`config.mk`:
```
export PLATFORM = ihp-sg13g2
export DESIGN_NAME = panel_fb_ctrl_flat
export DESIGN_NICKNAME = d
export VERILOG_FILES = /design/src/rtl/panel_fb_ctrl_if.sv /design/src/rtl/panel_fb_ctrl.sv /design/src/flat_wrapper.sv
export SDC_FILE = /design/constraint.sdc
export NUM_CORES = 1
export LEC_CHECK = 0
export ABC_AREA = 1
export CAP_MARGIN = 40
export CORE_UTILIZATION = 50
export CTS_CLUSTER_SIZE = 4
export DETAILED_ROUTE_END_ITERATION = 12
export DONT_BUFFER_PORTS = 1
export PLACE_DENSITY = 0.77
export SETUP_SLACK_MARGIN = 0.1
export SYNTH_ARGS = -nofsm -noshare
export SYNTH_HDL_FRONTEND = slang
export SYNTH_SLANG_ARGS = --single-unit
```
`constraint.sdc`:
```
create_clock -name i_clk -period 1.9 [get_ports i_clk]
set_clock_uncertainty 0.15 [all_clocks]
set_input_delay 0.095 -clock i_clk [delete_from_list [all_inputs] [get_ports i_clk]]
set_output_delay 0.095 -clock i_clk [all_outputs]
set_load 0.005 [all_outputs]
```
`src/rtl/panel_fb_ctrl_if.sv`:
```
// Producer-to-controller pixel write channel: one beat per valid&ready,
// carrying {bank, pixel address}, pixel data and an end-of-frame flag.
interface panel_fb_ctrl_if #(
    parameter int ADDR_W = 11,
    parameter int DATA_W = 16
);
    logic              valid;
    logic              ready;
    logic [ADDR_W:0]   addr;
    logic [DATA_W-1:0] data;
    logic              last;

    modport master (output valid, addr, data, last, input ready);
    modport slave  (input valid, addr, data, last, output ready);
endinterface

```
`src/rtl/panel_fb_ctrl.sv`:
```
// Ping-pong framebuffer page owner: producer writes and fills go to the back
// page, the scan side reads the front page, and pages swap only on frame sync.
module panel_fb_ctrl #(
    parameter int ADDR_W = 11,
    parameter int DATA_W = 16
) (
    input  logic              i_clk,
    input  logic              i_rst,
    panel_fb_ctrl_if.slave    wr,
    input  logic              i_fill_req,
    input  logic [DATA_W-1:0] i_fill_color,
    input  logic              i_frame_sync,
    input  logic [ADDR_W-1:0] i_rd_addr,
    output logic [ADDR_W:0]   o_mem_rd_addr,
    output logic              o_mem_wr_en,
    output logic              o_mem_wr_bank,
    output logic [ADDR_W:0]   o_mem_wr_addr,
    output logic [DATA_W-1:0] o_mem_wr_data,
    output logic              o_front_page,
    output logic              o_swap_done,
    output logic              o_fill_done,
    output logic [7:0]        o_frame_count
);
    typedef enum logic [1:0] {S_IDLE, S_FILL, S_SWAP_WAIT} state_t;

    localparam logic [ADDR_W+1:0] CNT_ONE = {{(ADDR_W+1){1'b0}}, 1'b1};

    state_t            state, state_nx;
    // Top bit is a terminal flag: set once every pixel of both banks is written.
    logic [ADDR_W+1:0] fill_cnt;
    logic [DATA_W-1:0] fill_color;
    logic              accept, fill_wr, fill_end, swap_now, fill_start;

    assign accept   = wr.valid & wr.ready;
    assign fill_wr  = (state == S_FILL) & ~fill_cnt[ADDR_W+1];
    assign fill_end = (state == S_FILL) &  fill_cnt[ADDR_W+1];
    assign swap_now = (state == S_SWAP_WAIT) & i_frame_sync;

    assign o_mem_rd_addr = {o_front_page, i_rd_addr};

    always_comb begin
        state_nx   = state;
        fill_start = 1'b0;
        case (state)
            S_IDLE: begin
                // A beat beats a fill request; the requester keeps holding it.
                if (accept && wr.last) begin
                    state_nx = S_SWAP_WAIT;
                end else if (i_fill_req && !wr.valid) begin
                    state_nx   = S_FILL;
                    fill_start = 1'b1;
                end
            end
            S_FILL:      if (fill_end) state_nx = S_IDLE;
            S_SWAP_WAIT: if (i_frame_sync) state_nx = S_IDLE;
            default:     state_nx = S_IDLE;
        endcase
    end

    always_ff @(posedge i_clk or posedge i_rst) begin
        if (i_rst) begin
            state         <= S_IDLE;
            wr.ready      <= 1'b0;
            fill_cnt      <= '0;
            fill_color    <= '0;
            o_mem_wr_en   <= 1'b0;
            o_mem_wr_bank <= 1'b0;
            o_mem_wr_addr <= '0;
            o_mem_wr_data <= '0;
            o_front_page  <= 1'b0;
            o_swap_done   <= 1'b0;
            o_fill_done   <= 1'b0;
            o_frame_count <= '0;
        end else begin
            state       <= state_nx;
            wr.ready    <= (state_nx == S_IDLE);
            o_mem_wr_en <= accept | fill_wr;
            o_swap_done <= swap_now;
            o_fill_done <= fill_end;

            if (accept) begin
                o_mem_wr_bank <= wr.addr[ADDR_W];
                o_mem_wr_addr <= {~o_front_page, wr.addr[ADDR_W-1:0]};
                o_mem_wr_data <= wr.data;
            end else if (fill_wr) begin
                o_mem_wr_bank <= fill_cnt[ADDR_W];
                o_mem_wr_addr <= {~o_front_page, fill_cnt[ADDR_W-1:0]};
                o_mem_wr_data <= fill_color;
            end

            if (fill_start) begin
                fill_cnt   <= '0;
                fill_color <= i_fill_color;
            end else if (fill_wr) begin
                fill_cnt <= fill_cnt + CNT_ONE;
            end

            if (swap_now) begin
                o_front_page  <= ~o_front_page;
                o_frame_count <= o_frame_count + 8'd1;
            end
        end
    end
endmodule

```
`src/flat_wrapper.sv`:
```
// flat-port wrapper written by rule: the top's interface ports become plain ports
module panel_fb_ctrl_flat 
#(
    parameter int ADDR_W = 11,
    parameter int DATA_W = 16
)
  (i_clk, i_rst, i_fill_req, i_fill_color, i_frame_sync, i_rd_addr, o_mem_rd_addr, o_mem_wr_en, o_mem_wr_bank, o_mem_wr_addr, o_mem_wr_data, o_front_page, o_swap_done, o_fill_done, o_frame_count, wr_valid, wr_addr, wr_data, wr_last, wr_ready);
  panel_fb_ctrl_if #(.ADDR_W(ADDR_W), .DATA_W(DATA_W)) wr_i ();
  input  logic i_clk;
  input  logic i_rst;
  input  logic i_fill_req;
  input  logic [DATA_W-1:0] i_fill_color;
  input  logic i_frame_sync;
  input  logic [ADDR_W-1:0] i_rd_addr;
  output logic [ADDR_W:0] o_mem_rd_addr;
  output logic o_mem_wr_en;
  output logic o_mem_wr_bank;
  output logic [ADDR_W:0] o_mem_wr_addr;
  output logic [DATA_W-1:0] o_mem_wr_data;
  output logic o_front_page;
  output logic o_swap_done;
  output logic o_fill_done;
  output logic [7:0] o_frame_count;
  input wire logic [$bits(wr_i.valid)-1:0] wr_valid;
  input wire logic [$bits(wr_i.addr)-1:0] wr_addr;
  input wire logic [$bits(wr_i.data)-1:0] wr_data;
  input wire logic [$bits(wr_i.last)-1:0] wr_last;
  output wire logic [$bits(wr_i.ready)-1:0] wr_ready;
  assign wr_i.valid = wr_valid;
  assign wr_i.addr = wr_addr;
  assign wr_i.data = wr_data;
  assign wr_i.last = wr_last;
  assign wr_ready = wr_i.ready;
  panel_fb_ctrl #(.ADDR_W(ADDR_W), .DATA_W(DATA_W)) u_core (.i_clk(i_clk), .i_rst(i_rst), .wr(wr_i), .i_fill_req(i_fill_req), .i_fill_color(i_fill_color), .i_frame_sync(i_frame_sync), .i_rd_addr(i_rd_addr), .o_mem_rd_addr(o_mem_rd_addr), .o_mem_wr_en(o_mem_wr_en), .o_mem_wr_bank(o_mem_wr_bank), .o_mem_wr_addr(o_mem_wr_addr), .o_mem_wr_data(o_mem_wr_data), .o_front_page(o_front_page), .o_swap_done(o_swap_done), .o_fill_done(o_fill_done), .o_frame_count(o_frame_count));
endmodule
```
### Word level (Yosys, flattened, before mapping)

Index checks and enable logic that the tools add are counted.

* flip-flop bits (word level): 73
* input port bits: 61
* output and inout port bits: 54

* add/subtract/negate cells: 2
* equality and inequality tests: 2
* mux-type cells: 16
* bitwise operators: 7
* reduce and logical (&&, ||, !) cells: 7

Operators by type and width (number)
* 2-to-1 mux 16 bit: 2
* 2-to-1 mux 13 bit: 2
* 2-to-1 mux 12 bit: 2
* adder 13 x 1 -> 13 bit (second input constant): 1
* adder 8 x 1 -> 8 bit (second input constant): 1
* 2-to-1 mux 2 bit: 4
* case mux 2 bit (3 select lines): 1
* 2-to-1 mux 1 bit: 5
* AND 1 bit: 4
* zero test 2 bit: 2
* nonzero test 2 bit: 2
* == test 2 x 1 -> 1 bit (second input constant): 1
* == test 2 bit (second input constant): 1
* logical AND 1 bit: 2
* inverter 1 bit: 2
* zero test 1 bit: 1
* OR 1 bit: 1

### Depth between registers and ports, before layout

Gate-level depths: netlist of run 1.

* depth after elaboration: 6
* depth in mapped cells: 8
* depth with buffers taken out: 8

### Least setup slack after synthesis of run 1

OpenSTA, ideal clock, no wires.

* path kind: reg2reg
* start: reg u_core.state[1]
* end: reg u_core.fill_cnt[8]
* setup time: 0.121 ns
* arrival time: 0.891 ns
* required time: 1.629 ns
* setup slack: 0.738 ns
* cell stages (with the launch flop): 8
* period minus slack after synthesis: 1.162 ns
* path through: dfrbpq_1 nor3_2 nand3_1 nor2b_2 inv_1 nor2b_1 nor2_1 nor2_1

* word-level cells in the longest chain between the ends: 3
* elaborated cells between the ends (all ways): 6

RTL lines
* start, declared: line panel_fb_ctrl.sv:28 `state_t state, state_nx;`
* start signal, assigned: line panel_fb_ctrl.sv:75 `state <= state_nx;`
* == test 2 x 1 -> 1 bit / zero test 2 bit (equally long branches): line panel_fb_ctrl.sv:35, panel_fb_ctrl.sv:44
* AND 1 bit / 2-to-1 mux 1 bit (equally long branches): line panel_fb_ctrl.sv:35, panel_fb_ctrl.sv:44
* nonzero test 2 bit (no source line) / 2-to-1 mux 13 bit (equally long branches)
* end signal, assigned: line panel_fb_ctrl.sv:95 `fill_cnt <= fill_cnt + CNT_ONE;`
* end, declared: line panel_fb_ctrl.sv:30 `logic [ADDR_W+1:0] fill_cnt;`

Several ways; a longest one is shown, not always the timed one.
A chain may end at the register's enable or synchronous reset.

### Final worst setup path of run 1

* start: reg, netlist name u_core.wr.ready
* end: reg u_core.o_mem_wr_data[13]

* word-level cells in the longest chain between the ends: 2
* elaborated cells between the ends (all ways): 3

RTL lines
* AND 1 bit *: line panel_fb_ctrl.sv:34 `assign accept = wr.valid & wr.ready;`
* 2-to-1 mux 16 bit / nonzero test 2 bit (equally long branches)
* end signal, assigned: line panel_fb_ctrl.sv:84 `o_mem_wr_data <= wr.data;`
* end signal, assigned: line panel_fb_ctrl.sv:88 `o_mem_wr_data <= fill_color;`
* end, declared: line panel_fb_ctrl.sv:18 `output logic [DATA_W-1:0] o_mem_wr_data,`

Every way passes the cells marked *; elsewhere a longest branch is shown, timed or not.

==> impl_summary.md, run 1 <==
Logic synthesis
Of the post-synthesis cell area, the dominant cell type holds 61.86%. In this run, distinct cell masters in the synthesized netlist total 22. The flop and latch count out of synthesis is 73. After technology mapping, the gate count stands at 328. Ranked by total cell area, the synthesized netlist is headed by dfrbpq_1 (62%), nand3_1 (8.5%), nand2_1 (8.3%). The synthesized net count is 389. The sequential share of the synthesized area is 61.86%. The count of synthesis-stage warnings from yosys is 1. The post-synthesis area per instance is 17.62 sq um. Among all flip-flop cells after synthesis, the most frequent one is dfrbpq_1.

The commonest cells after synthesis are dfrbpq_1 (73), nand2_1 (66), nand3_1 (54). The cell area that synthesis handed to floorplanning was 5781 sq um. The post-synthesis cell type with the largest combined area is dfrbpq_1.

In the post-synthesis netlist, the cell with the most instances is dfrbpq_1.

Drt
The post-detailed-route count of antenna-violating nets is 0. The average vias per placed instance is 5.988. The DRC violations left is 0. For this block, the routed nets add up to 11950 um of wire. The routed wire length per instance is 28.93 um.

The total vias in the final route is 2473. The DRC marker count from the first detailed-route iteration is 140. For this run, the detailed router's first-pass iteration total came to 4.

STA
In this run the tightest slew margin relative to its limit is 90.01%. Setup repair after global routing left no endpoint under its margin. After layout, the minimum clock period comes to 1679 ps. Setup violations remaining at the end of the flow were counted as 0.

Setup total negative slack on the finished layout was measured at 0 ps. The post-route clock period utilization is 88.35%. At the pin with the least slew margin, the transition time is 250.5 ps. The final number of max-transition violations is 0.

Static timing analysis puts the maximum clock frequency at 595.7 MHz. The max-fanout violation count was 1. The count of final hold-check violations was 0.

The tightest hold path in the finished design has a slack of 40.00 ps.

Cells and area
Cells with a size suffix above 1 make up 5.811% of the layout. The summed area of non-filler cells in the final layout is 7141 sq um. The number of nets in the finished design is 469. Once layout is complete, the cells apart from fillers number 413. Compared with the post-synthesis result, the final layout area differs by 23.54%. The filler cells instantiated in the layout total 525. The antenna diode count is 0.

Pwr
The worst-case IR drop observed on VDD is 0.01034 V. The power per cell area is 719.9 nW/um^2. The analysis attributes to cell leakage a power of 0.3210 uW.

CTS
In this run the deepest clock path goes through 2 buffers. Once the clock tree was built, the resizer swapped 0 gates to a different size. CTS saw 73 sinks. The clock latency on the worst-skew pair is 330 ps. The TritonCTS buffer count is 17. The CTS tree is built.

The clock tree root driver cell is buf_4. The post-CTS setup buffer count is 0. The clock edge transition at the registers on the reported setup and hold paths is 30 ps. The H-tree level count is 4.

GRT
The first global-routing pass estimated 18380 um of wire. The total grt overflow is 0. Global routing used 0.1383% of the available Metal4 tracks. Metal2 is the most crowded layer. The number of global-route vias before repair came to 2642. In the global route stage, Metal3 resource usage came out at 12.63%.

The fraction of Metal2 tracks used by global routing is 21.12%. The overall track demand over capacity in global routing is 8.224%. Entering global routing, the biggest net connects 17 pins. The number of antenna violations at the first check in global routing is 0.

Worst setup path
The type of element capturing the critical path is a register. STA classifies the critical path startpoint as a register. The endpoint arrival time on the critical path is 1740 ps. The worst-path maximum fanout is 6. The critical path is of the register to register type. The required time of the worst setup path is 1960 ps.

Die
The die is 142.5 um wide. For this design the top-level I/O count stands at 115. The area of the core is 11330 sq um. The initial utilization of the core area, before any placement, comes to 51.02%.

Across the placement rows, the number of tap cells is 0. The initialized floorplan defines 28 standard-cell rows. The full die area is 20310 sq um.

In this run the vertical extent of the chip is 142.5 um.

Placed design
The congestion estimate from routability-driven global placement came to 0.5494. The count of input and output buffers is 0. The cell count after placement is 335.

The placed wire-length estimate after detailed placement is 8782 um. The total cell area at the placement stage is 5830 sq um.

Job
The number of max-cap violations is 0.

Worst hold path
The tightest min-delay check is of the input port to primary output type.

Outcome
The flow ran to the end, but the final reports show violations. The final reports fail on fanout limit.
## path summary, 6_finish.rpt
kind / slack [ps] / start / endpoint / depth (start not counted)
worst max-delay path: 220 / u_core.wr.ready / u_core.o_mem_wr_data[13] / 6
worst min-delay path: 40 / i_rd_addr[0] / o_mem_rd_addr[0] / 0
worst max register to register: 220 / u_core.wr.ready / u_core.o_mem_wr_data[13] / 6
worst min register to register: 150 / u_core.fill_color[14] / u_core.fill_color[14] / 2
max in group asynchronous: 840 / i_rst / u_core.o_mem_wr_data[9] / 4
min in group asynchronous: 240 / i_rst / u_core.o_fill_done / 2
## cell type report
| cell class | instances | area (sq um) | share of cell area (%) |
|---|---|---|---|
| Clock buffer | 17 | 391.9 | 5.488 |
| Clock inverter | 7 | 38.10 | 0.5335 |
| Inverter | 28 | 156.0 | 2.185 |
| Multi-Input combinational cell | 203 | 1871 | 26.19 |
| Sequential cell | 73 | 3576 | 50.08 |
| Timing Repair Buffer | 85 | 1109 | 15.52 |
## sequential cells by signal (all words and copies together) (netlist names), 2 cells and up
signal	cells
u_core.fill_cnt	13
u_core.o_frame_count	8
u_core.o_mem_wr_data	16
u_core.fill_color	16
u_core.o_mem_wr_addr	12
u_core.state	2
## routing by layer
metal | routed length [um] | part of all wire (%)
Metal5 | 0 | 0
Metal3 | 5035 | 42
Metal4 | 343 | 2.9
Metal2 | 6569 | 55
## cells by family (layout without fill, tap and decap cells)
logic type      after synthesis  after routing  share of synthesized area [%]
compound gates               18             18                          3.232
xor+xnor                      6              6                          1.507
simple gates                166            166                          23.54
buf+inv                      52            137                          5.775
flops                        73             73                          61.86
mux                          13             13                          4.080
## through the flow
stage | utilization (%) | setup slack [ps] | total power [uW]
4_1_cts | 63.04 | 253.0 | 5154
3_3_place_gp | 51.46 | 623.1 | 3905
3_5_place_dp | 51.46 | 529.5 | 3955
5_1_grt | 63.04 | 110.2 | 5394
2_1_floorplan | - | 176.0 | 3668
6_report | 63.04 | 221.3 | 5141
## layout by cell type, fill, tap and decap left out
cell,count
dfrbpq_1,73
nand2_1,66
nand3_1,54
dlygate4sd3_1,54
inv_1,33
buf_1,30
nor2_1,25
buf_8,16
mux2_1,13
a21oi_1,11
nor3_1,11
xnor2_1,4
a221oi_1,4
nor2b_1,4
inv_2,2
nor2b_2,2
o21ai_1,2
xor2_1,2
nor3_2,1
nand2_2,1
a22oi_1,1
nand3b_1,1
nand2b_1,1
buf_4,1
buf_2,1
## power by group
group	switching [uW]	internal, uW
clock	409	644
sequential	276	2860
combinational	483	466
## worst max-delay path: stages (launching register included)
cell and delay [ps]:
dfrbpq_1 220, nand2_1 140, inv_1 160, buf_1 200
nor2_1 140, a221oi_1 150, dlygate4sd3_1 400
## what timing repair did
item / 4_1_cts / 5_1_grt
hold buffers: 54 / 0
endpoints found under the hold margin: 56 / 0
setup endpoints to repair: 0 / 0
Note: power is estimated with default switching activity, not from simulation.
==> inputs of run 2 (changes only) <==
--- a/config.mk
+++ b/config.mk
@@ -7,11 +7,13 @@
 export LEC_CHECK = 0
 export ABC_AREA = 1
 export CAP_MARGIN = 40
-export CORE_UTILIZATION = 50
+export CORE_UTILIZATION = 55
+export CTS_BUF_LIST = sg13g2_buf_16
 export CTS_CLUSTER_SIZE = 4
 export DETAILED_ROUTE_END_ITERATION = 12
 export DONT_BUFFER_PORTS = 1
-export PLACE_DENSITY = 0.77
+export HOLD_SLACK_MARGIN = 0.1
+export PLACE_DENSITY = 0.83
 export SETUP_SLACK_MARGIN = 0.1
 export SYNTH_ARGS = -nofsm -noshare
 export SYNTH_HDL_FRONTEND = slang
==> run 2 against run 1 <==
  * The flow still finishes with violations (fanout limit)
  * Die area is 6.9% lower
  * Via count grew 15%
  * Largest cell class unchanged
  * Utilization grew 15 points
  * Count of clock-buffer cells in the layout is the same
  * Setup slack gained 22 ps
  * Critical path depth up 3
  * Fmax rose by 1.3%
  * Design area is 9.1% higher
  * Flip-flop and latch count did not move
  * Cell count up 4.1%
  * Critical endpoint is now u_core.o_mem_wr_data[0]
  * Hold slack better by 110 ps
  * Sequential share of layout area down 4.2 points
==> impl_summary.md, run 2 (synthesis results as in run 1) <==
Outcome
The flow ran to the end, but the final reports show violations. The final reports fail on fanout limit.

Worst hold path
The startpoint of the worst hold path is u_core.fill_color[12]. The path category of the worst min-delay check is register to register.

Worst setup path
The worst-path maximum fanout came to 8 (+2). The critical path in this run is classified as register to register. STA classifies the critical path startpoint as a register. The start point of the critical path is u_core.state[0].

The endpoint arrival time on the critical path came to 1590 ps (-150 ps). The type of element capturing the critical path is a register. The worst register-to-register path begins at u_core.state[0]. The required time of the worst setup path is 1830 ps (-130 ps).

STA
The final number of max-transition violations is 0 (unchanged). Setup repair after global routing left no endpoint under its margin. The count of final hold-check violations came to 0 (unchanged). The post-route clock period utilization is 87.19% (-1.2 points). The post-route minimum period is 1657 ps (-22.06 ps). The transition at the pin with the smallest max-transition slack is 386.2 ps (+135.6 ps). The maximum operating frequency came to 603.6 MHz (+1.3%). The headroom to the max-slew limit came to 84.60% (-5.4 points). The sum of negative setup slack was 0 ps (unchanged). The total of endpoints with negative setup slack in the final report came to 0 (unchanged). The final-layout worst hold slack is 147.5 ps (+107.5 ps).

The max-fanout violation count came to 1 (unchanged). The post-layout worst setup margin is 243.3 ps (+22.06 ps).

CTS
The clock tree root driver cell is buf_16. The H-tree level count was 4 (unchanged). The clock latency on the worst-skew pair is 210 ps (-120 ps). The clock tree buffer depth is 2 (unchanged). The post-CTS setup buffer count came to 0 (unchanged). The sink count of the clock tree was 73 (unchanged). The clock edge transition at the registers on the reported setup and hold paths is 20 ps (about the same).

The TritonCTS buffer count is 17 (unchanged). TritonCTS built the clock tree.

Die
The top-level port count was 115 (unchanged). The vertical extent of the die is 137.5 um (-3.5%). The floorplan die width came to 137.5 um (-3.5%). The full die area came to 18910 sq um (-6.9%).

The area of the core was 10050 sq um (-11%). The number of tap cells inserted is 0 (unchanged). The initial core utilization is 57.53% (+6.5 points). The number of rows in the core area is 26 (-7.1%).

Drt
The average vias per placed instance came to 6.593 (+10%). The amount of wire on Metal3 after detailed routing is 5672 um (+13%). The total vias in the final route is 2835 (+15%).

The DRC violations left was 0 (unchanged). The Metal2 wire length is 7409 um (+13%). The routed length on Metal4 is 1126 um (+230%). The routed wire length per instance is 33.04 um (+14%). The DRC marker count from the first detailed-route iteration is 350 (+150%). The post-detailed-route count of antenna-violating nets was 0 (unchanged).

The wire length reported by the detailed router was 14210 um (+19%). The number of iterations in the first detailed-routing pass is 5 (+1).

Cells and area
The non-filler instance count after layout was 430 (+4.1%). Compared with the post-synthesis result, the final layout area differs by 34.84%. The number of nets in the finished design is 486 (+3.6%). The largest registers in the layout are u_core.fill_color: 16 flops, u_core.o_mem_wr_data: 16 flops, u_core.fill_cnt: 13 flops. The top cell types in the final layout, fill and taps aside, are dfrbpq_1 (73), dlygate4sd3_1 (70), nand2_1 (66).

The antenna diode count is 0 (unchanged). The most common library cell in the layout ignoring fill and taps is dfrbpq_1. The fraction of final layout cells with drive strength greater than 1 came to 6.047% (+0.24 points). The utilization after layout was 77.57% (+15 points).

Pwr
The net switching fraction of the power is 22.68% (-0.045 points). The leakage power of the design came to 0.2314 uW (-28%). The clock power share was 30.0% (+9.5 points).

The peak supply drop is 0.01327 V (+28%). The net switching power of the design came to 1380 uW (+18%). The power per cell area is 780.7 nW/um^2 (+8.4%). The part of the power in registers is 52.0% (-9.1 points). The internal cell power is 4705 uW (+18%).

The power share of the combinational group was 18.0% (-0.4 points).

GRT
The global-route wire length before repair is 22080 um (+20%). The maximum number of pins on one net before global-route repair is 17 (unchanged). The number of antenna violations at the first check in global routing is 0 (unchanged). The overall track demand over capacity in global routing is 10.41% (+2.2 points). The total grt overflow is 0 (unchanged). The number of global-route vias before repair is 2867 (+8.5%).

Placed design
The placed wire-length estimate after detailed placement was 8492 um (-3.3%). The cell count after placement is 336 (+0.30%). The final RePlAce weighted congestion came to 0.5273 (-4.0%).

The worst slack after detailed placement came to 389.8 ps (-139.6 ps). The count of input and output buffers is 0 (unchanged).

Job
The number of max-cap violations is 0 (unchanged).
run 2: area by class of cell:
type / count / area (sq um)
clock buffers: 17 / 771.1
flip-flops and latches: 73 / 3576
multi-input cells: 203 / 1874
repair buffers: 102 / 1379
fillers: 310 / 2253
clock inverters: 7 / 38.10
inverters: 28 / 156.0
run 2: power groups by stage:
stage	logic, uW	registers (uW)	clock network (uW)
4_1_cts	1020	3150	1810
3_3_place_gp	754	3150	0
3_5_place_dp	786	3160	0
6_report	1090	3170	1820
2_1_floorplan	622	3050	0
5_1_grt	1200	3210	1900
run 2: layer usage:
| layer | up-vias | part of all wire (%) | track usage [%] |
|---|---|---|---|
| Metal5 | - | 0 | 0 |
| Metal4 | 0 | 7.9 | 1.243 |
| Metal3 | 176 | 40 | 14.04 |
| Metal2 | 1332 | 52 | 28.38 |
| Metal1 | 1327 | - | - |
run 2: what timing repair did:
item                                    CTS  global route
endpoints found under the hold margin    66             0
hold buffers                             70             0
resized for setup                         0             1
endpoints found under the setup margin    0             2
run 2: final timing paths:
| check | endpoint | slack, ps | cells past startpoint |
|---|---|---|---|
| hold reg to reg | u_core.fill_color[12] | 150 | 2 |
| setup reg to reg | u_core.o_mem_wr_data[0] | 240 | 9 |
| max in group asynchronous | u_core.fill_cnt[3] | 660 | 4 |
| min in group asynchronous | u_core.o_frame_count[6] | 390 | 2 |
| setup / recovery | u_core.o_mem_wr_data[0] | 240 | 9 |
| hold / removal | u_core.fill_color[12] | 150 | 2 |
run 2: critical path, cell delays in order, from the launching register on:
cell and delay [ps]:
dfrbpq_1 200, inv_2 60, nor3_2 260, inv_2 170, nand2_2 110, inv_1 140
buf_1 160, buf_1 150, nand2_1 50, nand3_1 80
run 2: through the flow:
| stage | total power (uW) | instance area (sq um) |
|---|---|---|
| 2_1_floorplan | 3668 | 5781 |
| 3_3_place_gp | 3900 | 5839 |
| 3_5_place_dp | 3941 | 5839 |
| 4_1_cts | 5982 | 7791 |
| 5_1_grt | 6308 | 7795 |
| 6_report | 6085 | 7795 |
==> inputs of run 3 (changes only) <==
--- a/config.mk
+++ b/config.mk
@@ -7,13 +7,13 @@
 export LEC_CHECK = 0
 export ABC_AREA = 1
 export CAP_MARGIN = 40
-export CORE_UTILIZATION = 55
+export CORE_UTILIZATION = 40
 export CTS_BUF_LIST = sg13g2_buf_16
 export CTS_CLUSTER_SIZE = 4
 export DETAILED_ROUTE_END_ITERATION = 12
 export DONT_BUFFER_PORTS = 1
 export HOLD_SLACK_MARGIN = 0.1
-export PLACE_DENSITY = 0.83
+export PLACE_DENSITY = 0.66
 export SETUP_SLACK_MARGIN = 0.1
 export SYNTH_ARGS = -nofsm -noshare
 export SYNTH_HDL_FRONTEND = slang
==> run 3 against run 2 <==
  * The flow still finishes with violations (fanout limit)
  * Utilization fell by 23 points
  * Clock power is essentially flat
  * Flip-flop and latch count unchanged
  * Via count shrank 13%
  * Critical endpoint is now u_core.o_mem_wr_data[4]
==> impl_summary.md, run 3 (synthesis results as in run 1) <==
STA
The maximum operating frequency is 606.3 MHz (+0.45%). The count of final hold-check violations is 0 (unchanged). The total of endpoints with negative setup slack in the final report was 0 (unchanged). The post-route minimum period is 1649 ps (-7.375 ps). The post-route clock period utilization is 86.81% (-0.39 points).

The transition at the pin with the smallest max-transition slack is 283.3 ps (-102.9 ps). The sum of negative setup slack was 0 ps (unchanged). The post-layout worst setup margin came to 250.7 ps (+7.375 ps). The headroom to the max-slew limit is 88.70% (+4.1 points). The final number of max-transition violations is 0 (unchanged). Setup repair after global routing left no endpoint under its margin. The final-layout worst hold slack is 148.4 ps (+0.8660 ps). The max-fanout violation count was 1 (unchanged).

Drt
The routed wire length per instance is 28.93 um (-12%). The average vias per placed instance is 5.858 (-11%). The wire length reported by the detailed router is 12240 um (-14%). The DRC marker count from the first detailed-route iteration was 157 (-55%). The amount of wire on Metal3 after detailed routing is 5208 um (-8.2%).

The post-detailed-route count of antenna-violating nets is 0 (unchanged). The DRC violations left came to 0 (unchanged). The total vias in the final route was 2478 (-13%). The routed length on Metal4 was 330 um (-71%). The number of iterations in the first detailed-routing pass is 5 (unchanged). The Metal2 wire length is 6697 um (-9.6%).

Worst setup path
The critical path goes through nand2_1 -> nand2_2 -> inv_1 -> buf_1 -> nand2_1 -> nand3_1 -> dlygate4sd3_1. The most numerous cell type found on the critical path is nand2_1. The endpoint arrival time on the critical path was 1590 ps (about the same). The required time of the worst setup path came to 1840 ps (about the same).

On the critical path, the stage with the largest delay is an instance of dlygate4sd3_1. The worst setup path is launched from a register. The worst setup path is of the register to register kind. The maximum single-stage delay on the critical path is 390 ps (+130 ps). The worst-path maximum fanout was 8 (unchanged). Grouping stages by cell kind, the critical path spends the most delay in buffers and inverters. The combined buffer and inverter count along the critical path was 3 (-2). STA classifies the critical path endpoint as a register.

Die
The initial core utilization was 41.27% (-16 points). The area of the core is 14010 sq um (+39%). The number of tap cells inserted was 0 (unchanged). The top-level port count is 115 (unchanged). The number of rows in the core area came to 31 (+19%). The floorplan die width was 155.2 um (+13%). The full die area came to 24090 sq um (+27%).

The vertical extent of the die is 155.2 um (+13%).

Cells and area
The number of nets in the finished design is 479 (-1.4%). In the layout the commonest cells are dfrbpq_1 (73), nand2_1 (66), dlygate4sd3_1 (66). The antenna diode count is 0 (unchanged). In the final layout, the registers with the most flip-flops are u_core.fill_color: 16 flops, u_core.o_mem_wr_data: 16 flops, u_core.fill_cnt: 13 flops. The non-filler instance count after layout is 423 (-1.6%). Compared with the post-synthesis result, the final layout area differs by 33.27%. The library cell used most frequently in the layout, excluding fill and tap cells, is dfrbpq_1. The number of fill cells in the layout came to 692 (+120%).

The fraction of final layout cells with drive strength greater than 1 is 5.910% (-0.14 points).

GRT
The number of antenna violations at the first check in global routing is 0 (unchanged). The number of global-route vias before repair is 2627 (-8.4%). The total grt overflow came to 0 (unchanged).

The global-route wire length before repair is 18730 um (-15%). The overall track demand over capacity in global routing is 7.050% (-3.4 points). The maximum number of pins on one net before global-route repair was 17 (unchanged).

Pwr
The internal cell power came to 4675 uW (-0.63%). The net switching fraction of the power is 21.30% (-1.4 points). The peak supply drop came to 0.007741 V (-42%). The net switching power of the design came to 1265 uW (-8.3%). The total power of the final layout came to 5941 uW (-2.4%). The power per cell area is 771.2 nW/um^2 (-1.2%). The part of the power in registers came to 52.7% (+0.7 points). The leakage power of the design was 0.4695 uW (+100%). The clock power share is 30.6% (+0.6 points). The power share of the combinational group is 16.6% (-1.4 points).

CTS
The CTS tree is built. The clock tree buffer depth is 2 (unchanged). The H-tree level count came to 4 (unchanged). The clock tree root driver cell is buf_16. The post-CTS setup buffer count is 0 (unchanged). The TritonCTS buffer count was 17 (unchanged). The clock latency on the worst-skew pair is 210 ps (about the same).

The sink count of the clock tree came to 73 (unchanged). The clock edge transition at the registers on the reported setup and hold paths came to 20 ps (about the same).

Placed design
The worst slack after detailed placement was 544.5 ps (+154.7 ps). The count of input and output buffers is 0 (unchanged). The cell count after placement came to 333 (-0.89%). The placed wire-length estimate after detailed placement was 8735 um (+2.9%). The final RePlAce weighted congestion is 0.5020 (-4.8%).

Outcome
The checks that failed: fanout limit. The flow ran to the end, but the final reports show violations.

Job
The number of max-cap violations came to 0 (unchanged).

Worst hold path
The path category of the worst min-delay check is register to register.
-- run 3: timing repair --
action | in CTS | in global routing
endpoints found under the hold margin | 71 | 0
resized for setup | 0 | 1
hold buffers | 66 | 0
setup endpoints to repair | 0 | 2
-- run 3: final cells by class --
class / instances / area (sq um) / share of cell area [%]
clock inverter: 7 / 38.10 / 0.4946
multi-input combinational: 203 / 1871 / 24.28
inverter: 28 / 157.9 / 2.049
timing repair buffer: 95 / 1290 / 16.75
sequential: 73 / 3576 / 46.42
clock buffer: 17 / 771.1 / 10.01
-- run 3: power groups by stage --
stage	clock network, uW	logic [uW]	registers, uW
floorplan	0	622	3050
global placement	0	766	3150
detailed placement	0	780	3160
CTS	1840	980	3150
global route	1900	1120	3200
finish	1820	987	3130
-- run 3: per-layer routing --
metal   vias to the layer above  share of wire, %  GRT usage [%]
Metal1                     1308                 -              -
Metal2                     1128                55          17.80
Metal3                       42                43          10.94
Metal4                        0               2.7         0.2657
Metal5                        -                 0              0
-- run 3: through the flow --
stage | cell area (sq um) | util [%]
after global routing | 7704 | 55.01
after global placement | 5815 | 41.52
final | 7704 | 55.01
after detailed placement | 5815 | 41.52
after CTS | 7702 | 54.99
after floorplan | 5781 | -
-- run 3: path summary, 6_finish.rpt --
kind,from,endpoint,slack [ps],cells past startpoint
worst max-delay path,u_core.wr.ready,u_core.o_mem_wr_data[4],250,7
worst min-delay path,u_core.fill_color[14],u_core.fill_color[14],150,2
worst max register to register,u_core.wr.ready,u_core.o_mem_wr_data[4],250,7
worst min register to register,u_core.fill_color[14],u_core.fill_color[14],150,2
max in group asynchronous,i_rst,u_core.o_mem_wr_addr[7],670,4
min in group asynchronous,i_rst,u_core.o_frame_count[4],410,2
-- run 3: worst reg2reg max path: stages (launching register included) --
cell and delay [ps]:
dfrbpq_1 230, nand2_1 200, nand2_2 140, inv_1 160
buf_1 150, nand2_1 50, nand3_1 60, dlygate4sd3_1 390
